$ cat config.mk
export PLATFORM = asap7
export DESIGN_NAME = z_result_stage_flat
export DESIGN_NICKNAME = d
export VERILOG_FILES = /design/src/rtl/z_result_stage_if.sv /design/src/rtl/z_result_stage.sv /design/src/flat_wrapper.sv
export SDC_FILE = /design/constraint.sdc
export NUM_CORES = 1
export LEC_CHECK = 0
export BUFFER_PORTS_ARGS = -buffer_cell BUFx2_ASAP7_75t_R
export CAP_MARGIN = 20
export CORE_ASPECT_RATIO = 0.6
export CORE_MARGIN = 0.75
export CORE_UTILIZATION = 49
export CORNER = BC
export DETAILED_ROUTE_END_ITERATION = 8
export PLACE_DENSITY = 0.82
export SLEW_MARGIN = 20
export SYNTH_ARGS = -nofsm -noshare
export SYNTH_HDL_FRONTEND = slang
export SYNTH_SLANG_ARGS = --single-unit
$ cat constraint.sdc
# times in ps, capacitances in fF
create_clock -name clock -period 170 [get_ports clock]
set_input_delay 17 -clock clock [delete_from_list [all_inputs] [get_ports clock]]
set_output_delay 17 -clock clock [all_outputs]
set_load 0.5 [all_outputs]
$ cat src/rtl/z_result_stage_if.sv
// Result-bus handshake between z_result_stage (master) and its bus consumer (slave).
// A word moves on every cycle where out_valid and out_ready are both high.
interface z_result_stage_if #(
    parameter int DATA_W = 32
);
    logic              out_valid;
    logic              out_ready;
    logic [DATA_W-1:0] out_data;
    logic              out_is_hi;

    modport master (
        output out_valid,
        output out_data,
        output out_is_hi,
        input  out_ready
    );

    modport slave (
        input  out_valid,
        input  out_data,
        input  out_is_hi,
        output out_ready
    );
endinterface

$ cat src/rtl/z_result_stage.sv
// Z result stage: captures the 2*DATA_W ALU result into ZHI:ZLO and streams it onto the bus.
// Optional result flags (z_zero/z_neg) are built only when Z_FLAGS_EN is defined.
module z_result_stage #(
    parameter int DATA_W = 32,
    parameter int MUL_OP = 10
) (
    input  logic                  clock,
    input  logic                  clear,
    input  logic [2*DATA_W-1:0]   alu_c,
    input  logic [4:0]            alu_op,
    input  logic                  load_z,
    output logic                  z_busy,
    output logic [DATA_W-1:0]     z_hi,
    output logic [DATA_W-1:0]     z_lo,
    output logic                  overrun,
    output logic                  z_zero,
    output logic                  z_neg,
    z_result_stage_if.master      bus
);

    typedef enum logic [1:0] {
        IDLE    = 2'd0,
        LO_BEAT = 2'd1,
        HI_BEAT = 2'd2
    } state_t;

    state_t state;
    state_t next_state;
    logic   is_mul;
    logic   capture;
    logic   accept;

    // Captures happen only from IDLE; a load_z while busy never touches Z.
    assign capture = (state == IDLE) && load_z;
    assign accept  = bus.out_valid && bus.out_ready;
    assign z_busy  = (state != IDLE);

    // NOTE: sequential state uses non-blocking assignments so every register samples pre-edge values.
    always_ff @(posedge clock or negedge clear) begin
        if (!clear) begin
            state <= IDLE;
        end else begin
            state <= next_state;
        end
    end

    // NOTE: next_state is defaulted first so no path through this block infers a latch.
    always_comb begin
        next_state = state;
        unique case (state)
            IDLE: begin
                if (load_z) begin
                    next_state = LO_BEAT;
                end
            end
            LO_BEAT: begin
                if (accept) begin
                    next_state = is_mul ? HI_BEAT : IDLE;
                end
            end
            HI_BEAT: begin
                if (accept) begin
                    next_state = IDLE;
                end
            end
            default: next_state = IDLE;
        endcase
    end

    // Bus outputs decode straight from registered state, so they hold steady under backpressure.
    always_comb begin
        bus.out_valid = 1'b0;
        bus.out_is_hi = 1'b0;
        bus.out_data  = z_lo;
        unique case (state)
            LO_BEAT: begin
                bus.out_valid = 1'b1;
            end
            HI_BEAT: begin
                bus.out_valid = 1'b1;
                bus.out_is_hi = 1'b1;
                bus.out_data  = z_hi;
            end
            default: begin
                bus.out_valid = 1'b0;
            end
        endcase
    end

    // NOTE: Z is a plain register pair, not a memory, so it takes the async reset like any other state.
    always_ff @(posedge clock or negedge clear) begin
        if (!clear) begin
            z_hi   <= '0;
            z_lo   <= '0;
            is_mul <= 1'b0;
        end else if (capture) begin
            z_hi   <= alu_c[2*DATA_W-1:DATA_W];
            z_lo   <= alu_c[DATA_W-1:0];
            is_mul <= (alu_op == 5'(MUL_OP));
        end
    end

    // Sticky until reset; includes a load coinciding with the final accepted beat.
    always_ff @(posedge clock or negedge clear) begin
        if (!clear) begin
            overrun <= 1'b0;
        end else if (load_z && z_busy) begin
            overrun <= 1'b1;
        end
    end

`ifdef Z_FLAGS_EN
    logic zero_q;
    logic neg_q;

    always_ff @(posedge clock or negedge clear) begin
        if (!clear) begin
            zero_q <= 1'b0;
            neg_q  <= 1'b0;
        end else if (capture) begin
            if (alu_op == 5'(MUL_OP)) begin
                zero_q <= (alu_c == '0);
                neg_q  <= alu_c[2*DATA_W-1];
            end else begin
                zero_q <= (alu_c[DATA_W-1:0] == '0);
                neg_q  <= alu_c[DATA_W-1];
            end
        end
    end

    assign z_zero = zero_q;
    assign z_neg  = neg_q;
`else
    assign z_zero = 1'b0;
    assign z_neg  = 1'b0;
`endif

endmodule

$ cat src/flat_wrapper.sv
// flat-port wrapper written by rule: the top's interface ports become plain ports
module z_result_stage_flat 
#(
    parameter int DATA_W = 32,
    parameter int MUL_OP = 10
)
  (clock, clear, alu_c, alu_op, load_z, z_busy, z_hi, z_lo, overrun, z_zero, z_neg, bus_out_valid, bus_out_data, bus_out_is_hi, bus_out_ready);
  z_result_stage_if #(.DATA_W(DATA_W)) bus_i ();
  input  logic clock;
  input  logic clear;
  input  logic [2*DATA_W-1:0] alu_c;
  input  logic [4:0] alu_op;
  input  logic load_z;
  output logic z_busy;
  output logic [DATA_W-1:0] z_hi;
  output logic [DATA_W-1:0] z_lo;
  output logic overrun;
  output logic z_zero;
  output logic z_neg;
  output wire logic [$bits(bus_i.out_valid)-1:0] bus_out_valid;
  output wire logic [$bits(bus_i.out_data)-1:0] bus_out_data;
  output wire logic [$bits(bus_i.out_is_hi)-1:0] bus_out_is_hi;
  input wire logic [$bits(bus_i.out_ready)-1:0] bus_out_ready;
  assign bus_out_valid = bus_i.out_valid;
  assign bus_out_data = bus_i.out_data;
  assign bus_out_is_hi = bus_i.out_is_hi;
  assign bus_i.out_ready = bus_out_ready;
  z_result_stage #(.DATA_W(DATA_W), .MUL_OP(MUL_OP)) u_core (.clock(clock), .clear(clear), .alu_c(alu_c), .alu_op(alu_op), .load_z(load_z), .z_busy(z_busy), .z_hi(z_hi), .z_lo(z_lo), .overrun(overrun), .z_zero(z_zero), .z_neg(z_neg), .bus(bus_i));
endmodule
======== Yosys cells after proc, flatten, opt, wreduce, memory -nomap -nowiden ========
Index checks and enable logic that the tools add are counted.
cells by class
  reductions and logical operators ........ 7
  eq/ne operators ......................... 6
  multiplexer cells ....................... 8
operators with widths
  operator            number
  $mux 32             1
  $mux 2              4
  $pmux 2 s3          1
  $eq 5x4->1 const B  1
  $ne 2x1->1 const B  2
  $logic_and 1x1->1   3
  $reduce_and 3->1    1
  $eq 2x1->1 const B  1
  $eq 2x2->1 const B  1
  $logic_not 2->1     1
  $mux 1              2
  $ne 2x2->1 const B  1
  $reduce_bool 2->1   1
  $reduce_or 2->1     1
storage, ports and cells
  output and inout bits ................... 102
  input bits .............................. 73
  bits in registers ....................... 68

======== Logic depth before layout (Yosys ltp) ========
Gate-level depths: netlist (run 1).
  word-level depth ........................ 6
  depth in mapped cells ................... 5
  gate-level depth less buffers ........... 3

======== Least setup slack after synthesis (run 1) ========
No wires, ideal clock.
  path type ............................... flip-flop to output port
  start ................................... register u_core.state[1]
  end ..................................... output port bus_out_data[23]
  path slack .............................. 16.4 ps
  required time ........................... 153.0 ps
  stages on the path, launching flop included .. 5
  arrival ................................. 136.6 ps
  cells stage by stage .................... DFFASRHQNx1 -> INVx2 -> NAND2x1 -> BUFx2 -> OA21x2
between the ends
  word-level cells in the longest chain between the ends .. 2
ends and longest elaborated chain
  what                    line                  text
  from (decl)             z_result_stage.sv:27  state_t state;
  from (signal assigned)  z_result_stage.sv:43  state <= next_state;
  $eq 2x2->1              z_result_stage.sv:75  unique case (state)
  $mux 32                 z_result_stage.sv:75
  to (decl)               flat_wrapper.sv:21    output wire logic [$bits(bus_i.out_data)-1:0] bus_out_data;
No other way between the ends.

======== Final worst setup path (run 1) ========
  start ................................... register u_core.state[1]
  end ..................................... output port bus_out_data[29]
The elaborated chain is that of the path after synthesis.

==> results.cfg, run 1 <==
[run_status]
status = finished with violations
violations = negative setup slack

[synth]
synth_area_um2 = 49.88
yosysSeqAreaShare = 0.5168
postSynthCellCount = 371
yosys.cell_types.count = 16
ys_seq_elements = 68
postSynthAreaPerCell_um2 = 0.1344
yosys_warnings = 1

[finish]
nFillCells = 464
fin_cells = 826
nNetsFinal = 838
final_cell_mix = BUFx2, AO21x1, INVx1, DFFASRHQNx1, TIEHIx1
finalInstanceArea_um2 = 81.84
layout.cells.most_common = BUFx2
syn2layout_area_growth_pct = 64.08
postLayoutCoreUtil = 0.8318
drive_above_1_share = 0.5143
antennaDiodeCount = 0

[setup_path]
timing.rr.start = u_core.state[0]
startpoint_type = flop
critical_path_class = flop to output pin
cp.required_ps = 153
r2r-end = u_core.z_hi[27]
rr_worst_depth = 6
cp_max_fo = 8
reg2reg_slack_ps = 2
cp-end-kind = output pin
arrival_ps = 180

[drt]
antenna_left = 0
drt_iter0_drc = 160
first_pass_iters = 4
m2_length_um = 476
routedWlPerCell_um = 1.785
dr_wl_m3_um = 698
viasPerCell = 6.128
wl_m4_um = 247
via_count = 5062
drt_wl_total_mm = 1.474
routed.top_layer = M5
route.detailed.drc = 0

[clocking]
clk_latency_ps = 45
cts_buffer_depth = 2
cts_tree = built
cts_max_level = 3
clk_pin_slew_worst_paths_ps = 16
cts_buffers = 9
clock_sinks = 68
cts-root-buf = BUFx4

[floorplan]
die_height_um = 9.315
die_w_um = 14.53
rows = 28
dieArea_um2 = 135.3
core_area_um2 = 98.39
io-pin-count = 175
start_util = 0.5070

[placement]
port_buffers = 172
placed_cells = 655
dp_hpwl_um = 916.4
gp_congestion = 0.5774
place_area_um2 = 66.46

[sta]
hold_violations = 0
worst_slew_pin_slew_ps = 68.60
worst_slack_ps = -26.64
final-setup-viol-count = 34
maxSlewViolCount = 0
whs_ps = 4.975
skew_ps = 1.896
max_slew_margin = 0.7856
fin_crit_sh = 1.157
rsz0062_at_grt = yes
period_minus_slack_ps = 196.6
fmax_mhz = 5085

[pwr]
pwr-share-seq = 0.337
p_int_uw = 2208
comb_power_share = 0.517
leakagePower_uw = 0.04081
power_uw = 3295
vdd_ir_drop_max_v = 0.009845
swShare = 0.3299
p_clk_frac = 0.145
power.density_nw_per_um2 = 40260
power_switching_uw = 1087

[global_route]
grt_pass1_wl_mm = 2.172
grt_max_degree = 37
grt.total_usage = 0.1248
grt_overflow_total = 0
grt_pass1_vias = 4879

[flow_run]
drv_cap = 0

[min_path]
hold_class = input port to asynchronous set/reset pin
repair_timing:
| item | 4_1_cts | 5_1_grt |
|---|---|---|
| hold buffers | 137 | 0 |
| pin swaps | 0 | 13 |
| gates resized for setup | 12 | 34 |
| gates cloned | 2 | 9 |
| endpoints found under the setup margin | 35 | 97 |
| setup buffers | 5 | 2 |
| endpoints found under the hold margin | 83 | 0 |
per-stage QoR:
step	setup TNS, ps	setup slack [ps]
global placement	0	12.36
CTS	-743.3	-24.11
detailed placement	0	11.03
global route	-1075	-33.76
floorplan	0	16.42
finish	-803.2	-26.64
metal layers:
metal	GRT usage	vias to the layer above
M1	-	1878
M2	0.2603	2633
M3	0.2559	458
M4	0.06514	93
M5	0.02987	0
M6	0	0
M7	0	-
worst max-delay path, stage by stage (launching register included):
cell and delay (ps):
DFFASRHQNx1 50, INVx3 16, BUFx3 21, AO21x1 16, OA21x2 16, BUFx2 12
cell usage after synthesis:
library cell | count | area share
AO21x1 | 98 | 0.17
INVx1 | 69 | 0.061
DFFASRHQNx1 | 68 | 0.52
NOR2x1 | 66 | 0.12
OA21x2 | 34 | 0.070
BUFx2 | 21 | 0.031
BUFx6f | 5 | 0.015
NAND2x1 | 2 | 0.0035
AND3x4 | 1 | 0.0041
AND4x1 | 1 | 0.0020
INVx2 | 1 | 0.0012
OAI21x1 | 1 | 0.0023
OR4x1 | 1 | 0.0020
TIEHIx1 | 1 | 0.00088
TIELOx1 | 1 | 0.00088
XOR2x2 | 1 | 0.0032
state kept, by name, indices dropped and copies added, names as in the netlist:
signal / count
u_core.state: 2
u_core.overrun: 1
u_core.z_lo: 32
u_core.is_mul: 1
u_core.z_hi: 32
kinds of logic (layout without fill, tap and decap cells):
kind of cell / count (synthesis) / count (layout) / share of synthesized area
other: 2 / 70 / 0.001754
DFF: 68 / 68 / 0.5168
buffers and inverters: 96 / 425 / 0.1070
AOI/OAI and AO/OA: 133 / 133 / 0.2438
xor gates and xnor gates: 1 / 1 / 0.003215
and+or+nand+nor: 71 / 73 / 0.1274
cell type report:
cell class                      count  area, um^2  area share
Timing Repair Buffer              339       27.25      0.3330
Sequential cell                    68       25.78      0.3150
Multi-Input combinational cell    207       19.10      0.2334
Inverter                           70       3.091     0.03777
Tie cell                           70       3.062     0.03741
Clock buffer                       14       1.764     0.02156
Tap cell                           56       1.633     0.01995
Clock inverter                      2      0.1604    0.001960
worst max-delay path by stage:
stage	depth (start not counted)	endpoint	startpoint
after floorplan	4	bus_out_data[23]	u_core.state[1]
after global placement	5	bus_out_data[18]	u_core.state[1]
after detailed placement	5	u_core.z_hi[2]	u_core.state[1]
after CTS	5	bus_out_data[12]	u_core.state[1]
after global routing	5	bus_out_data[14]	u_core.state[1]
final	5	bus_out_data[29]	u_core.state[1]
power by group through the flow:
stage	clock network (uW)	registers, uW	logic (uW)
2_1_floorplan	0	1100	944
3_3_place_gp	0	1120	1450
3_5_place_dp	0	1120	1470
4_1_cts	480	1110	1590
5_1_grt	502	1120	1780
6_report	479	1110	1700
(Power assumes the default switching activity.)
==> run 2: changes to the inputs <==
--- a/config.mk
+++ b/config.mk
@@ -13,6 +13,7 @@
 export CORNER = BC
 export DETAILED_ROUTE_END_ITERATION = 8
 export PLACE_DENSITY = 0.82
+export REMOVE_ABC_BUFFERS = 1
 export SLEW_MARGIN = 20
 export SYNTH_ARGS = -nofsm -noshare
 export SYNTH_HDL_FRONTEND = slang
==> run 2 against run 1 <==
Effect of this change:
- critical path type unchanged
- power shrank 0.98%
- critical endpoint is now bus_out_data[2]
- clock skew rose by 0.42 ps
- sequential share of layout area grew 0.34 points
- maximum frequency fell by 0.98%
- register-to-register slack about the same
- clock power fell by 1%
- worst setup slack worse by 1.9 ps
- wire length is 0.34% higher
- combinational power barely moved
- the run still ends with negative setup slack unresolved
- count of clock-buffer cells in the layout rose by 1
==> results.cfg, run 2 (same netlist as run 1, synthesis figures left out) <==
[floorplan]
start_util = 0.5070
core_area_um2 = 98.39
die_height_um = 9.315
io-pin-count = 175
die_w_um = 14.53
rows = 28
dieArea_um2 = 135.3

[sta]
rsz0062_at_grt = yes
worst_slew_pin_slew_ps = 59.22
worst_slack_ps = -28.58
fin_crit_sh = 1.168
hold_violations = 0
period_minus_slack_ps = 198.6
fmax_mhz = 5036
max_slew_margin = 0.8149
final-setup-viol-count = 35
skew_ps = 2.312
maxSlewViolCount = 0
whs_ps = 1.941

[finish]
postLayoutCoreUtil = 0.8229
syn2layout_area_growth_pct = 62.32
finalInstanceArea_um2 = 80.96
nNetsFinal = 834
reg_top3 = u_core.z_hi: 32 flops, u_core.z_lo: 32 flops, u_core.state: 2 flops
antennaDiodeCount = 0
final_cell_mix = BUFx2, AO21x1, INVx1, DFFASRHQNx1, TIEHIx1
layout.cells.most_common = BUFx2
seqCellArea_um2 = 25.78
multiInputGateArea_um2 = 18.90
drive_above_1_share = 0.5124
nFillCells = 447

[drt]
drt_wl_total_mm = 1.479
route.detailed.drc = 0
wl_m4_um = 225
antenna_left = 0
drt_iter0_drc = 129
first_pass_iters = 4
m2_length_um = 485
dr_wl_m3_um = 707
via_count = 5044
routedWlPerCell_um = 1.801
viasPerCell = 6.144

[clocking]
clock_sinks = 68
cts_buffers = 9
cts_max_level = 3
clk_pin_slew_worst_paths_ps = 16
cts-root-buf = BUFx4
cts_tree = built
clk_latency_ps = 45
cts_buffer_depth = 2

[pwr]
p_int_uw = 2191
swShare = 0.3285
pwr-share-seq = 0.342
comb_power_share = 0.513
power_switching_uw = 1072
leakagePower_uw = 0.04028
vdd_ir_drop_max_v = 0.009647
power.density_nw_per_um2 = 40290
p_clk_frac = 0.145

[placement]
dp_hpwl_um = 922
gp_congestion = 0.5661
place_area_um2 = 66.63
pre_cts_ws_ps = 7.730
port_buffers = 172

[setup_path]
startpoint_type = flop
arrival_ps = 182
rr_worst_depth = 6
reg2reg_slack_ps = 2
cp-end-kind = output pin
cp_max_fo = 7
timing.rr.start = u_core.state[1]
critical_path_class = flop to output pin
cp.required_ps = 153
r2r-end = u_core.z_hi[24]

[global_route]
grt_pass1_wl_mm = 2.254
grt.total_usage = 0.1297
grt_overflow_total = 0
grt_max_degree = 34
grt_pass1_vias = 4777

[min_path]
hold_start = bus_out_ready
whs_path_depth = 4
hold_end = u_core.state[1]
hold_class = input port to flop

[run_status]
status = finished with violations
violations = negative setup slack

[flow_run]
drv_cap = 0
## run 2: repair_timing
item | in CTS | in global routing
endpoints found under the hold margin | 86 | 0
resized for setup | 12 | 36
setup endpoints to repair | 35 | 74
hold buffers | 136 | 0
pin swaps | 0 | 14
cloned | 1 | 4
setup buffers | 6 | 3
## run 2: power groups by stage
stage,Combinational [uW],Sequential (uW),Clock (uW)
finish,1670,1120,474
global placement,1460,1120,0
CTS,1570,1110,477
global route,1750,1130,492
detailed placement,1480,1120,0
floorplan,885,1130,0
## run 2: worst max-delay path, cell delays in order, from the launching register on
cell and delay (ps):
DFFASRHQNx1 48, INVx2 18, NAND2x2 15, BUFx4f 21, OA21x2 19, BUFx2 13
## run 2: final cells by class
class / instances / area share
tap: 56 / 0.02017
timing repair buffer: 336 / 0.3288
multi-input combinational: 206 / 0.2334
clock buffer: 15 / 0.02323
sequential: 68 / 0.3184
inverter: 70 / 0.03818
tie: 70 / 0.03782
## run 2: worst max-delay path by stage
stage	start	slack [ps]	end
after detailed placement	u_core.state[1]	8	bus_out_data[6]
after global placement	u_core.state[1]	12	bus_out_data[17]
after floorplan	u_core.state[0]	-99	u_core.z_hi[0]
after global routing	u_core.state[1]	-35	bus_out_data[13]
final	u_core.state[1]	-29	bus_out_data[2]
after CTS	u_core.state[1]	-26	bus_out_data[8]
## run 2: metrics by stage
stage / total power [uW] / setup TNS, ps / cells
floorplan: 2013 / -9583 / 413
global placement: 2577 / 0 / 657
detailed placement: 2598 / 0 / 657
CTS: 3156 / -769.2 / 815
global route: 3369 / -1094 / 821
finish: 3262 / -863.4 / 821
## run 2: routing by layer
layer | up-vias | track usage | part of all wire
M7 | - | 0 | 0
M6 | 0 | 0 | 0
M5 | 0 | 0.03679 | 0.041
M4 | 101 | 0.05634 | 0.15
M3 | 455 | 0.2615 | 0.48
M2 | 2621 | 0.2816 | 0.33
M1 | 1867 | - | -
